==> src/rtl/byte_unstriping_pkg.sv <==
// Shared symbol codes, framing states and word layout for the 4-lane receive path.
package byte_unstriping_pkg;

    // K-code values, identical to the ones the transmitter emits
    localparam logic [7:0] K_COM  = 8'hBC;
    localparam logic [7:0] K_SKP  = 8'h1C;
    localparam logic [7:0] K_STP  = 8'hFB;
    localparam logic [7:0] K_SDP  = 8'h5C;
    localparam logic [7:0] K_END  = 8'hFD;
    localparam logic [7:0] K_EDB  = 8'hFE;
    localparam logic [7:0] K_FTS  = 8'h3C;
    localparam logic [7:0] K_IDLE = 8'h7C;

    localparam int unsigned LANES  = 4;
    localparam int unsigned WORD_W = LANES * 8 + LANES;

    typedef enum logic {
        ST_IDLE   = 1'b0,
        ST_IN_PKT = 1'b1
    } frame_state_t;

    // Buffered symbol word: K flags on top, lane 3 .. lane 0 below
    typedef struct packed {
        logic [LANES-1:0]      k;
        logic [LANES-1:0][7:0] lane;
    } sym_word_t;

    function automatic logic is_fill_k(input logic [7:0] b);
        return (b == K_COM) || (b == K_IDLE) || (b == K_FTS);
    endfunction

endpackage

==> src/rtl/unstripe_buf.sv <==
// Two-entry word FIFO holding lane bytes plus K flags; head is visible without popping.
module unstripe_buf
    import byte_unstriping_pkg::*;
#(
    parameter int unsigned DEPTH = 2
) (
    input  logic                clk,
    input  logic                rst,
    input  logic                push_i,
    input  logic                pop_i,
    input  logic [WORD_W-1:0]   wdata_i,
    output logic [WORD_W-1:0]   head_o,
    output logic [1:0]          count_o
);

    localparam logic [1:0] DEPTH_C = 2'(DEPTH);

    logic [WORD_W-1:0] mem_q [0:1];
    logic              wr_ptr_q, wr_ptr_d;
    logic              rd_ptr_q, rd_ptr_d;
    logic [1:0]        count_q, count_d;
    logic              do_push, do_pop;

    // Pointer and occupancy update; push and pop in one cycle keep the count
    always_comb begin
        do_push  = push_i && (count_q < DEPTH_C);
        do_pop   = pop_i && (count_q != 2'd0);
        wr_ptr_d = wr_ptr_q;
        rd_ptr_d = rd_ptr_q;
        count_d  = count_q;
        if (do_push) wr_ptr_d = ~wr_ptr_q;
        if (do_pop)  rd_ptr_d = ~rd_ptr_q;
        case ({do_push, do_pop})
            2'b10:   count_d = count_q + 2'd1;
            2'b01:   count_d = count_q - 2'd1;
            default: count_d = count_q;
        endcase
    end

    // Storage and pointer registers
    always_ff @(posedge clk or posedge rst) begin
        if (rst) begin
            for (int unsigned i = 0; i < 2; i++) mem_q[i] <= '0;
            wr_ptr_q <= 1'b0;
            rd_ptr_q <= 1'b0;
            count_q  <= '0;
        end else begin
            if (do_push) mem_q[wr_ptr_q] <= wdata_i;
            wr_ptr_q <= wr_ptr_d;
            rd_ptr_q <= rd_ptr_d;
            count_q  <= count_d;
        end
    end

    assign head_o  = mem_q[rd_ptr_q];
    assign count_o = count_q;

endmodule

==> src/rtl/byte_unstriping.sv <==
// Receive-side 4-lane to byte serialiser with SKP removal and packet framing check.
module byte_unstriping
    import byte_unstriping_pkg::*;
#(
    parameter int unsigned BUF_DEPTH = 2,
    parameter int unsigned ERR_W     = 8
) (
    input  logic             clk,
    input  logic             rst,
    input  logic             enb,
    input  logic [7:0]       rx_lane0,
    input  logic [7:0]       rx_lane1,
    input  logic [7:0]       rx_lane2,
    input  logic [7:0]       rx_lane3,
    input  logic [3:0]       rx_k,
    input  logic             rx_valid,
    output logic             rx_ready,
    output logic [7:0]       rx_DataS,
    output logic             rx_k_out,
    output logic             rx_out_valid,
    output logic             pkt_start,
    output logic             pkt_end,
    output logic             pkt_bad,
    output logic             in_pkt,
    output logic             frame_err,
    output logic [ERR_W-1:0] err_cnt
);

    localparam logic [1:0] BUF_CNT = 2'(BUF_DEPTH);

    sym_word_t         wr_word, head;
    logic [WORD_W-1:0] head_w;
    logic [1:0]        count;
    logic              push, pop, have_word;
    logic [7:0]        byte_sel;
    logic              k_sel;

    frame_state_t      state_q, state_d;
    logic [1:0]        idx_q, idx_d;
    logic [7:0]        data_q, data_d;
    logic              kout_q, kout_d;
    logic              valid_q, valid_d;
    logic              start_q, start_d;
    logic              end_q, end_d;
    logic              bad_q, bad_d;
    logic              ferr_q, ferr_d;
    logic [ERR_W-1:0]  err_q, err_d;

    assign wr_word.k    = rx_k;
    assign wr_word.lane = {rx_lane3, rx_lane2, rx_lane1, rx_lane0};

    assign have_word = (count != 2'd0);
    assign rx_ready  = enb && !rst && (count < BUF_CNT);
    assign push      = rx_valid && rx_ready;
    assign pop       = enb && have_word && (idx_q == 2'd3);

    unstripe_buf #(
        .DEPTH (BUF_DEPTH)
    ) u_buf (
        .clk     (clk),
        .rst     (rst),
        .push_i  (push),
        .pop_i   (pop),
        .wdata_i (wr_word),
        .head_o  (head_w),
        .count_o (count)
    );

    assign head     = sym_word_t'(head_w);
    assign byte_sel = head.lane[idx_q];
    assign k_sel    = head.k[idx_q];

    // Byte selection, SKP drop and framing decisions for the byte leaving this cycle
    always_comb begin
        state_d = state_q;
        idx_d   = idx_q;
        data_d  = data_q;
        kout_d  = kout_q;
        valid_d = 1'b0;
        start_d = 1'b0;
        end_d   = 1'b0;
        bad_d   = 1'b0;
        ferr_d  = 1'b0;
        err_d   = err_q;
        if (enb && have_word) begin
            idx_d = idx_q + 2'd1;
            if (!(k_sel && (byte_sel == K_SKP))) begin
                data_d  = byte_sel;
                kout_d  = k_sel;
                valid_d = 1'b1;
                unique case (state_q)
                    ST_IDLE: begin
                        if (k_sel && ((byte_sel == K_STP) || (byte_sel == K_SDP))) begin
                            start_d = 1'b1;
                            state_d = ST_IN_PKT;
                        end else if (!(k_sel && is_fill_k(byte_sel))) begin
                            ferr_d = 1'b1;
                        end
                    end
                    ST_IN_PKT: begin
                        if (!k_sel) begin
                            state_d = ST_IN_PKT;
                        end else if (byte_sel == K_END) begin
                            end_d   = 1'b1;
                            state_d = ST_IDLE;
                        end else if (byte_sel == K_EDB) begin
                            end_d   = 1'b1;
                            bad_d   = 1'b1;
                            state_d = ST_IDLE;
                        end else if ((byte_sel == K_STP) || (byte_sel == K_SDP)) begin
                            ferr_d  = 1'b1;
                            start_d = 1'b1;
                        end else begin
                            ferr_d  = 1'b1;
                            state_d = ST_IDLE;
                        end
                    end
                    default: state_d = ST_IDLE;
                endcase
            end
        end
        if (ferr_d && (err_q != '1)) err_d = err_q + 1'b1;
    end

    // Output, index, framing state and error counter registers
    always_ff @(posedge clk or posedge rst) begin
        if (rst) begin
            state_q <= ST_IDLE;
            idx_q   <= '0;
            data_q  <= '0;
            kout_q  <= 1'b0;
            valid_q <= 1'b0;
            start_q <= 1'b0;
            end_q   <= 1'b0;
            bad_q   <= 1'b0;
            ferr_q  <= 1'b0;
            err_q   <= '0;
        end else begin
            state_q <= state_d;
            idx_q   <= idx_d;
            data_q  <= data_d;
            kout_q  <= kout_d;
            valid_q <= valid_d;
            start_q <= start_d;
            end_q   <= end_d;
            bad_q   <= bad_d;
            ferr_q  <= ferr_d;
            err_q   <= err_d;
        end
    end

    assign rx_DataS     = data_q;
    assign rx_k_out     = kout_q;
    assign rx_out_valid = valid_q;
    assign pkt_start    = start_q;
    assign pkt_end      = end_q;
    assign pkt_bad      = bad_q;
    assign in_pkt       = (state_q == ST_IN_PKT);
    assign frame_err    = ferr_q;
    assign err_cnt      = err_q;

endmodule

==> config.mk <==
export PLATFORM = asap7
export DESIGN_NAME = byte_unstriping
export DESIGN_NICKNAME = d
export VERILOG_FILES = /design/src/rtl/byte_unstriping_pkg.sv /design/src/rtl/unstripe_buf.sv /design/src/rtl/byte_unstriping.sv
export SDC_FILE = /design/constraint.sdc
export NUM_CORES = 1
export LEC_CHECK = 0
export ABC_AREA = 1
export BUFFER_PORTS_ARGS = -buffer_cell BUFx2_ASAP7_75t_R
export CAP_MARGIN = 20
export CORE_AREA = 1 1 13.2 13.4
export CORNER = TC
export CTS_CLUSTER_SIZE = 24
export DETAILED_ROUTE_END_ITERATION = 10
export DIE_AREA = 0 0 14.2 14.4
export GPL_TIMING_DRIVEN = 0
export PLACE_DENSITY_LB_ADDON = 0.2
export SKIP_LAST_GASP = 1
export SYNTH_ARGS = -nofsm -noshare
export SYNTH_HDL_FRONTEND = slang
export SYNTH_SLANG_ARGS = --single-unit
==> constraint.sdc <==
# times in ps, capacitances in fF
create_clock -name clk -period 612 [get_ports clk]
set_clock_uncertainty 15 [all_clocks]
set_input_delay 0 -clock clk [delete_from_list [all_inputs] [get_ports clk]]
set_output_delay 0 -clock clk [all_outputs]
set_load 2 [all_outputs]
==> asap7_excerpts/config.mk <==
# Excerpt of asap7/config.mk
# The design's config.mk overrides what is set with ?=.
export DONT_USE_CELLS          = *x1p*_ASAP7* *xp*_ASAP7*
export DONT_USE_CELLS          += SDF* ICG*
export PLACE_DENSITY ?= 0.60
export MIN_ROUTING_LAYER       ?= M2
export MIN_CLK_ROUTING_LAYER   ?= M4
export MAX_ROUTING_LAYER       ?= M7
==> asap7_excerpts/tech.lef <==
# Excerpt of asap7/lef/asap7_tech_1x_201209.lef
LAYER M1
  TYPE ROUTING ;
  DIRECTION VERTICAL ;
  PITCH 0.036 ;
  WIDTH 0.018 ;
END M1
LAYER M2
  TYPE ROUTING ;
  DIRECTION HORIZONTAL ;
  WIDTH 0.018 ;
  PITCH 0.045 0.036 ;
END M2
LAYER M3
  TYPE ROUTING ;
  DIRECTION VERTICAL ;
  PITCH 0.036 ;
  WIDTH 0.018 ;
END M3
LAYER M4
  TYPE ROUTING ;
  DIRECTION HORIZONTAL ;
  PITCH 0.048 ;
  WIDTH 0.024 ;
END M4
LAYER M5
  TYPE ROUTING ;
  DIRECTION VERTICAL ;
  PITCH 0.048 ;
  WIDTH 0.024 ;
END M5
LAYER M6
  TYPE ROUTING ;
  DIRECTION HORIZONTAL ;
  PITCH 0.064 ;
  WIDTH 0.032 ;
END M6
LAYER M7
  TYPE ROUTING ;
  DIRECTION VERTICAL ;
  PITCH 0.064 ;
  WIDTH 0.032 ;
  TYPE ROUTING ;
  DIRECTION VERTICAL ;
END M7
# Excerpt of asap7/lef/asap7sc7p5t_28_R_1x_220121a.lef
SITE asap7sc7p5t
  CLASS CORE ;
  SIZE 0.054 BY 0.270 ;
END asap7sc7p5t
==> asap7_excerpts/setRC.tcl <==
# Excerpt of asap7/setRC.tcl
# kohm/um and fF/um, for estimates until the routed wires are extracted.
set_layer_rc -layer M2 -resistance 4.62311E-02 -capacitance 1.84542E-01
set_layer_rc -layer M3 -resistance 3.63251E-02 -capacitance 1.53955E-01
set_layer_rc -layer M4 -resistance 2.03083E-02 -capacitance 1.89434E-01
set_layer_rc -layer M5 -resistance 1.93005E-02 -capacitance 1.71593E-01
set_layer_rc -layer M6 -resistance 1.18619E-02 -capacitance 1.76146E-01
set_layer_rc -layer M7 -resistance 1.25311E-02 -capacitance 1.47030E-01
set_wire_rc -signal -resistance 3.23151E-02 -capacitance 1.73323E-01
set_wire_rc -clock -resistance 5.13971E-02 -capacitance 1.44549E-01
==> asap7_excerpts/cells.lib <==
/* Parts of the Liberty data used for synthesis and timing (excerpt, values as in the source). It
   holds, for a selection of cell families, the type with the most total area after synthesis. Some
   cells of the worst setup path after layout are included. Delay tables are given for some arcs of
   that path. The other tables are samples, cut to their first index points. Units and nominal
   conditions, the same in each file, are given once. Everything else is left out. */
/* asap7/lib/NLDM/asap7sc7p5t_INVBUF_RVT_TT_nldm_220122.lib.gz */
library (asap7sc7p5t_INVBUF_RVT_TT_nldm_211120) {
  delay_model : table_lookup;
  capacitive_load_unit (1,ff);
  leakage_power_unit : "1pW";
  time_unit : "1ps";
  voltage_unit : "1V";
  nom_temperature : 25;
  nom_voltage : 0.7;
  operating_conditions (PVT_0P7V_25C) {
    process : 1;
    temperature : 25;
    voltage : 0.7;
  }
  lu_table_template (delay_template_7x7_x1) {
    variable_1 : input_net_transition;
    variable_2 : total_output_net_capacitance;
  }
  cell (INVx1_ASAP7_75t_R) {
    area : 0.04374;
    pin (Y) {
      direction : output;
      function : "!A";
      timing () {
        related_pin : "A";
        timing_sense : negative_unate;
        timing_type : combinational;
        cell_rise (delay_template_7x7_x1) {
          index_1 ("5, 10, 20, 40, 80, 160, 320");
          index_2 ("0.72, 1.44, 2.88, 5.76, 11.52, 23.04, 46.08");
          values ( \
            "6.90715, 9.84125, 15.5755, 26.9756, 49.6911, 95.0852, 185.841", \
            "8.69936, 11.6159, 17.3129, 28.738, 51.4415, 96.774, 187.526", \
            "11.5932, 15.2686, 21.1646, 32.4575, 55.0418, 100.506, 191.151", \
            "15.6899, 20.6986, 28.2361, 39.9619, 62.513, 107.798, 198.791", \
            "21.0838, 28.1233, 38.7407, 54.3196, 77.9532, 123.03, 213.516", \
            "28.5652, 38.3047, 53.061, 74.7708, 106.1, 154.007, 243.749", \
            "38.8422, 52.0426, 72.259, 102.852, 146.785, 210.057, 305.864" \
          );
        }
      }
    }
    pin (A) {
      direction : input;
      capacitance : 0.619928;
    }
  }
}
/* asap7/lib/NLDM/asap7sc7p5t_OA_RVT_TT_nldm_211120.lib.gz */
library (asap7sc7p5t_OA_RVT_TT_nldm_211120) {
  cell (OA21x2_ASAP7_75t_R) {
    area : 0.10206;
    leakage_power () {
      value : 177.822;
    }
    pin (Y) {
      direction : output;
      function : "(A1 * B) + (A2 * B)";
    }
    pin (A1) {
      direction : input;
      capacitance : 0.554684;
    }
    pin (A2) {
      direction : input;
      capacitance : 0.584891;
    }
    pin (B) {
      direction : input;
      capacitance : 0.572654;
    }
  }
}
/* asap7/lib/NLDM/asap7sc7p5t_SEQ_RVT_TT_nldm_220123.lib */
library (asap7sc7p5t_SEQ_RVT_TT_nldm_220123) {
  power_lut_template (passive_power_template_7x1) {
    variable_1 : input_transition_time;
  }
  cell (DFFASRHQNx1_ASAP7_75t_R) {
    area : 0.37908;
    leakage_power () {
      value : 288.555;
    }
    pin (QN) {
      direction : output;
      function : "IQN";
    }
    pin (CLK) {
      direction : input;
      capacitance : 0.462899;
      internal_power () {
        when : "(!D * !RESETN * !SETN * !QN)";
        rise_power (passive_power_template_7x1) {
          index_1 ("5, 10");
          values ( \
            "0.267014, 0.264108" \
          );
        }
      }
    }
    pin (D) {
      direction : input;
      capacitance : 0.561679;
    }
    pin (RESETN) {
      direction : input;
      capacitance : 0.73979;
    }
    pin (SETN) {
      direction : input;
      capacitance : 1.07945;
    }
    ff (IQN,IQNN) {
      clear : "!SETN";
      clocked_on : "CLK";
      next_state : "!D";
      preset : "!RESETN";
    }
  }
}
/* asap7/lib/NLDM/asap7sc7p5t_SIMPLE_RVT_TT_nldm_211120.lib.gz */
library (asap7sc7p5t_SIMPLE_RVT_TT_nldm_211120) {
  lu_table_template (delay_template_7x7_x1) {
    variable_1 : input_net_transition;
    variable_2 : total_output_net_capacitance;
  }
  cell (NAND2x1_ASAP7_75t_R) {
    area : 0.08748;
    leakage_power () {
      value : 91.2355;
    }
    pin (Y) {
      direction : output;
      function : "(!A) + (!B)";
    }
    pin (A) {
      direction : input;
      capacitance : 0.990183;
    }
    pin (B) {
      direction : input;
      capacitance : 0.990331;
    }
  }
  cell (NOR2x1_ASAP7_75t_R) {
    area : 0.08748;
    leakage_power () {
      value : 82.0628;
    }
    pin (Y) {
      direction : output;
      function : "(!A * !B)";
    }
    pin (A) {
      direction : input;
      capacitance : 1.00136;
    }
    pin (B) {
      direction : input;
      capacitance : 1.01718;
    }
  }
  cell (NOR2x2_ASAP7_75t_R) {
    area : 0.1458;
    pin (Y) {
      direction : output;
      function : "(!A * !B)";
      timing () {
        related_pin : "A";
        timing_sense : negative_unate;
        timing_type : combinational;
        cell_fall (delay_template_7x7_x1) {
          index_1 ("5, 10, 20, 40, 80, 160, 320");
          index_2 ("1.44, 2.88, 5.76, 11.52, 23.04, 46.08, 92.16");
          values ( \
            "8.76278, 11.2455, 16.0231, 25.4734, 44.2764, 81.7924, 156.787", \
            "10.4477, 12.9059, 17.7242, 27.2258, 45.9804, 83.4659, 158.431", \
            "13.5865, 16.426, 21.2654, 30.7164, 49.3939, 86.9304, 161.945", \
            "18.053, 21.9103, 27.9938, 37.7915, 56.8479, 94.0475, 168.771", \
            "24.284, 29.2631, 37.7358, 50.7992, 71.1425, 108.77, 183.167", \
            "32.8852, 39.7277, 51.1371, 69.0059, 96.1744, 137.75, 212.391", \
            "44.9719, 53.9471, 69.1675, 93.7369, 130.099, 186.405, 269.296" \
          );
        }
      }
    }
    pin (A) {
      direction : input;
      capacitance : 1.93079;
    }
    pin (B) {
      direction : input;
      capacitance : 2.05083;
    }
  }
}
* The excerpt's cells in the synthesized netlist
** Cells by type
- DFFASRHQNx1 :: number 101, total area 38.287 um2
- NAND2x1 :: number 150, total area 13.122 um2
- OA21x2 :: number 64, total area 6.532 um2
- NOR2x1 :: number 64, total area 5.599 um2
- INVx1 :: number 68, total area 2.974 um2
- NOR2x2 :: number 4, total area 0.583 um2
- types not in the excerpt (21) :: number 174, total area 19.712 um2
- total :: number 625, total area 86.809 um2

* Cell delays on the worst setup path of the routed design
Extracted parasitics: loads include the wires, and delays are computed at the effective capacitance, not at the whole load.
** Start of the path
- Kind :: reg-to-reg
- Launch clock arrival :: 65.3 ps
** Arc by arc
- DFFASRHQNx1 :: pins CLK to QN, transitions rise to fall, wire delay to the input 0.0 ps, slew at the input 26.4 ps, fanout 3, output load 4.22 fF, cell delay 80.2 ps, output arrival 145.5 ps
- INVx1 :: pins A to Y, transitions fall to rise, wire delay to the input 0.4 ps, slew at the input 48.8 ps, fanout 2, output load 2.92 fF, cell delay 30.6 ps, output arrival 176.5 ps
- NOR2x2 :: pins B to Y, transitions rise to fall, wire delay to the input 0.3 ps, slew at the input 36.8 ps, fanout 7, output load 11.64 fF, cell delay 34.6 ps, output arrival 211.4 ps
- NAND2x1 :: pins B to Y, transitions fall to rise, wire delay to the input 2.2 ps, slew at the input 49.0 ps, fanout 2, output load 2.28 fF, cell delay 28.9 ps, output arrival 242.5 ps
- NOR2x1 :: pins B to Y, transitions rise to fall, wire delay to the input 0.1 ps, slew at the input 33.0 ps, fanout 1, output load 1.20 fF, cell delay 16.6 ps, output arrival 259.2 ps
- NOR2x1 :: pins B to Y, transitions fall to rise, wire delay to the input 0.1 ps, slew at the input 16.7 ps, fanout 1, output load 1.38 fF, cell delay 14.5 ps, output arrival 273.8 ps
- NAND2x1 :: pins A to Y, transitions rise to fall, wire delay to the input 0.2 ps, slew at the input 18.2 ps, fanout 3, output load 3.14 fF, cell delay 17.8 ps, output arrival 291.8 ps
- NOR2x1 :: pins B to Y, transitions fall to rise, wire delay to the input 0.2 ps, slew at the input 25.5 ps, fanout 2, output load 2.46 fF, cell delay 21.4 ps, output arrival 313.5 ps
- NAND3x1 :: pins A to Y, transitions rise to fall, wire delay to the input 0.2 ps, slew at the input 29.0 ps, fanout 2, output load 2.21 fF, cell delay 17.6 ps, output arrival 331.3 ps
- OAI21x1 :: pins A2 to Y, transitions fall to rise, wire delay to the input 0.2 ps, slew at the input 23.1 ps, fanout 9, output load 10.18 fF, cell delay 51.5 ps, output arrival 383.0 ps
- NOR2x2 :: pins A to Y, transitions rise to fall, wire delay to the input 0.7 ps, slew at the input 97.8 ps, fanout 1, output load 2.26 fF, cell delay 29.2 ps, output arrival 412.9 ps
- NAND2x2 :: pins B to Y, transitions fall to rise, wire delay to the input 0.2 ps, slew at the input 29.8 ps, fanout 3, output load 4.27 fF, cell delay 22.8 ps, output arrival 435.9 ps
- AOI21x1 :: pins A2 to Y, transitions rise to fall, wire delay to the input 0.4 ps, slew at the input 27.5 ps, fanout 3, output load 3.59 fF, cell delay 21.2 ps, output arrival 457.5 ps
- XOR2x2 :: pins A to Y, transitions fall to rise, wire delay to the input 0.3 ps, slew at the input 33.4 ps, fanout 1, output load 0.81 fF, cell delay 38.8 ps, output arrival 496.7 ps
** At the end point
- Arrival time :: 496.7 ps
- Data required time :: 646.5 ps
- Setup slack :: 149.7 ps

==> results.ini <==
[synthesis]
syn_area_um2 = 86.8
synth_compound_area_share_pct = 17.9
synth-adder-area-share_pct = 0
ys_warn_count = 1
yosys_register_bits = 101
ys_seq_area_share_pct = 44.1
yosys.area_share.xor_xnor_pct = 1.85
post_synth_and_or_nand_nor_area_fraction_pct = 28.7
avgSynthCellArea_um2 = 0.139
post_synth_num_cell_types = 27
post_synth_inst_count = 625
async_flop_share_pct = 100
synth_flop_cell = DFFASRHQNx1_ASAP7_75t_R
synth_comb_area_leader = simple AND/OR/NAND/NOR gates

[drt]
drt-total-wl_um = 1930
wire_per_inst_um = 1.79
topRoutingLayerUsed = M5
antenna_violating_nets_post_route = 0
total_routed_wire_length_on_the_m2_layer_um = 621
routed-wl-m4_um = 205
dr.first_iter.drc_count = 105
vias_per_cell = 6.20
dr.pass1.iters = 4
routed_wire_length_on_m3_um = 1040
route.detailed.drc = 0
route.vias.total = 6670

[timing]
hold_violation_total_from_the_final_report = 0
final.min_clock_period_ps = 462
fmax_mhz = 2160
timing.final.crit_share_pct = 75.5
worst_slew_pin_slew_ps = 97.8
setup_repair_after_global_routing_missed_its_margin = false
setup-violations-final = 0
final_max_slew_viol_count = 0
final_layout_setup_total_negative_slack_ps = 0
finalWorstSetupSlack_ps = 150
fin_hold_ws_ps = 3.34
maxSlewHeadroom_pct = 69.4

[global_routing]
grt_usage_pct = 12.0
first_pass_grt_wire_length_um = 3090
vias_in_the_first_global_route = 6352
grt_remaining_overflow = 0
grt_start_max_net_pins = 46

[place]
post-dp-hpwl_um = 1300
placement.setup.worst_slack_ps = 160
place_congestion = 0.555
dpl-instance-area_um2 = 99.2
place.port_buffers = 63
placed_cells = 880

[floorplanning]
row_count = 45
core-area_um2 = 148
initial_utilization_pct = 58.8
boundaryPins = 64
die-height_um = 14.4
floorplan.die_area_um2 = 204
chipWidth_um = 14.2

[power_and_ir_drop]
power.ir.vdd_worst_v = 0.00300
power.static_leakage_nw = 79.3
design_power_total_mw = 1.27
pwr_dens_mw_per_mm2 = 11100

[setup_path]
worstSetupStartpointType = flip-flop
cp.required_ps = 646
cpLargestDelayFamily = simple AND/OR/NAND/NOR gates
critical_path.cell_chain = INVx1 -> NOR2x2 -> NAND2x1 -> NOR2x1 -> NOR2x1 -> NAND2x1 -> NOR2x1 -> NAND3x1 -> OAI21x1 -> NOR2x2 -> NAND2x2 -> AOI21x1 -> XOR2x2
critical_path.most_common_cell = NOR2x1_ASAP7_75t_R
crit_path_top_delay_cell = DFFASRHQNx1_ASAP7_75t_R
worst_ep_arrival_time_ps = 497
critical_path.max_fanout = 9
reg2reg_from = idx_q[0]$_DFFE_PP0P_
end_kind = flip-flop
worst_path_largest_cell_delay_ps = 80
critPathBufInv = 1
setup.worst_path.class = reg -> reg
timing.reg2reg.worst_path_depth = 13
cp-startpoint = idx_q[0]$_DFFE_PP0P_
crit_cells = 13

[layout]
stdcell_count = 1075
layout.cell_area.non_filler_um2 = 114
fin_nets = 1021
num-fill-cells = 685
post_route_cells_drive_above_1_share_pct = 40.3
diodes = 0
layout.core_utilization_pct = 77.3
flow.area_growth_from_synthesis_pct = 31.4

[cts]
post-cts-setup-buffer-count = 0
holdBufCountCts = 180
clk_path_buf_depth = 2
clock_tree_from_tritoncts = done
cts.clk_slew.worst_paths_ps = 28
post_cts.resized_instances = 0
cts-buffers-inserted = 9
clk-insertion-delay-late_ps = 67
cts.htree.levels = 3
total_clock_sinks = 101
clk_root_buffer_cell = BUFx4_ASAP7_75t_R

[outcome]
run_status = complete, no violations

[worst_hold_path]
timing.hold.worst.start = rx_lane0[0]
worst_hold_path_type = in -> reg
whs_path_depth = 7

[flow_run]
maxCapViolations = 0

==> cell usage in the layout, fill, tap and decap left out, types with 2 or more instances in the layout <==
cell type / instances
NOR2x2_ASAP7_75t_R: 4
NAND3x1_ASAP7_75t_R: 12
AND2x2_ASAP7_75t_R: 17
INVx1_ASAP7_75t_R: 67
NAND2x2_ASAP7_75t_R: 4
AND3x1_ASAP7_75t_R: 9
BUFx6f_ASAP7_75t_R: 5
BUFx3_ASAP7_75t_R: 4
BUFx2_ASAP7_75t_R: 262
BUFx12f_ASAP7_75t_R: 3
AOI21x1_ASAP7_75t_R: 29
BUFx8_ASAP7_75t_R: 3
NOR3x1_ASAP7_75t_R: 2
BUFx4f_ASAP7_75t_R: 2
XOR2x2_ASAP7_75t_R: 10
OAI21x1_ASAP7_75t_R: 24
OA21x2_ASAP7_75t_R: 64
NAND2x1_ASAP7_75t_R: 150
NOR2x1_ASAP7_75t_R: 64
OR2x2_ASAP7_75t_R: 2
BUFx4_ASAP7_75t_R: 9
OAI22x1_ASAP7_75t_R: 2
INVx3_ASAP7_75t_R: 3
AO21x1_ASAP7_75t_R: 26
DFFASRHQNx1_ASAP7_75t_R: 101
TIEHIx1_ASAP7_75t_R: 101
==> power breakdown <==
part / switching, mW / leakage [nW] / internal (mW) / total (mW)
Sequential: 0.0710 / 18.5 / 0.331 / 0.402
Combinational: 0.417 / 58.6 / 0.338 / 0.755
Clock: 0.0606 / 2.23 / 0.0529 / 0.114
Total: 0.549 / 79.3 / 0.722 / 1.27
==> cells in the mapped netlist (4+ instances only) <==
cell                       n  area [um2]
AND2x2_ASAP7_75t_R        17        1.49
AND3x1_ASAP7_75t_R         9       0.787
AO21x1_ASAP7_75t_R        26        2.27
AOI21x1_ASAP7_75t_R       29        3.38
BUFx2_ASAP7_75t_R         17        1.24
BUFx3_ASAP7_75t_R          4       0.350
BUFx6f_ASAP7_75t_R         5       0.729
DFFASRHQNx1_ASAP7_75t_R  101        38.3
INVx1_ASAP7_75t_R         68        2.97
NAND2x1_ASAP7_75t_R      150        13.1
NAND2x2_ASAP7_75t_R        4       0.583
NAND3x1_ASAP7_75t_R       12        1.92
NOR2x1_ASAP7_75t_R        64        5.60
NOR2x2_ASAP7_75t_R         4       0.583
OA21x2_ASAP7_75t_R        64        6.53
OAI21x1_ASAP7_75t_R       24        2.80
XOR2x2_ASAP7_75t_R        10        1.60
==> metal layers <==
layer | GRT usage, % | up-vias
M1 | - | 2560
M2 | 26.4 | 3606
M3 | 26.3 | 454
M4 | 2.14 | 50
M5 | 3.44 | 0
M6 | 0 | 0
M7 | 0 | -
==> path summary, 6_finish.rpt <==
path / to / slack (ps)
max: err_cnt[0]$_DFFE_PP0P_ / 150
min: u_buf.mem_q[36]$_DFFE_PP0P_ / 3
max reg2reg: err_cnt[0]$_DFFE_PP0P_ / 150
min reg2reg: err_cnt[6]$_DFFE_PP0P_ / 41
max in group asynchronous: err_cnt[7]$_DFFE_PP0P_ / 518
min in group asynchronous: u_buf.mem_q[57]$_DFFE_PP0P_ / 7
==> kinds of logic (layout without fill, tap and decap cells) <==
logic type                after synthesis  count (layout)
AOI/OAI and AO/OA                     147             147
xor gates and xnor gates               10              10
buffers and inverters                 101             361
DFF                                   101             101
other                                   1             101
and+or+nand+nor                       265             265
==> layout make-up <==
cell class | instances | area [um2] | share of cell area, %
multi-input combinational | 422 | 42.0 | 36.8
sequential | 101 | 38.3 | 33.6
timing repair buffer | 245 | 18.5 | 16.2
tie | 101 | 4.42 | 3.87
buffer | 31 | 3.34 | 2.93
inverter | 70 | 3.15 | 2.76
tap | 90 | 2.62 | 2.30
clock buffer | 15 | 1.79 | 1.57
==> registers in the layout, summed over array words and instances (netlist names) <==
signal / count
rx_k_out: 1
frame_err: 1
u_buf.wr_ptr_q: 1
pkt_start: 1
in_pkt: 1
rx_out_valid: 1
idx_q: 2
pkt_bad: 1
pkt_end: 1
err_cnt: 8
rx_DataS: 8
u_buf.rd_ptr_q: 1
u_buf.mem_q: 72
u_buf.count_o: 2
==> worst reg2reg max path: cells and delay by family, from the launching register on <==
kind                      cells  stage delay [ps]
and+or+nand+nor               9              208
DFF                           1               80
AOI/OAI and AO/OA             2               73
xor gates and xnor gates      1               39
buffers and inverters         1               31
Power figures use the tool's default switching activity.
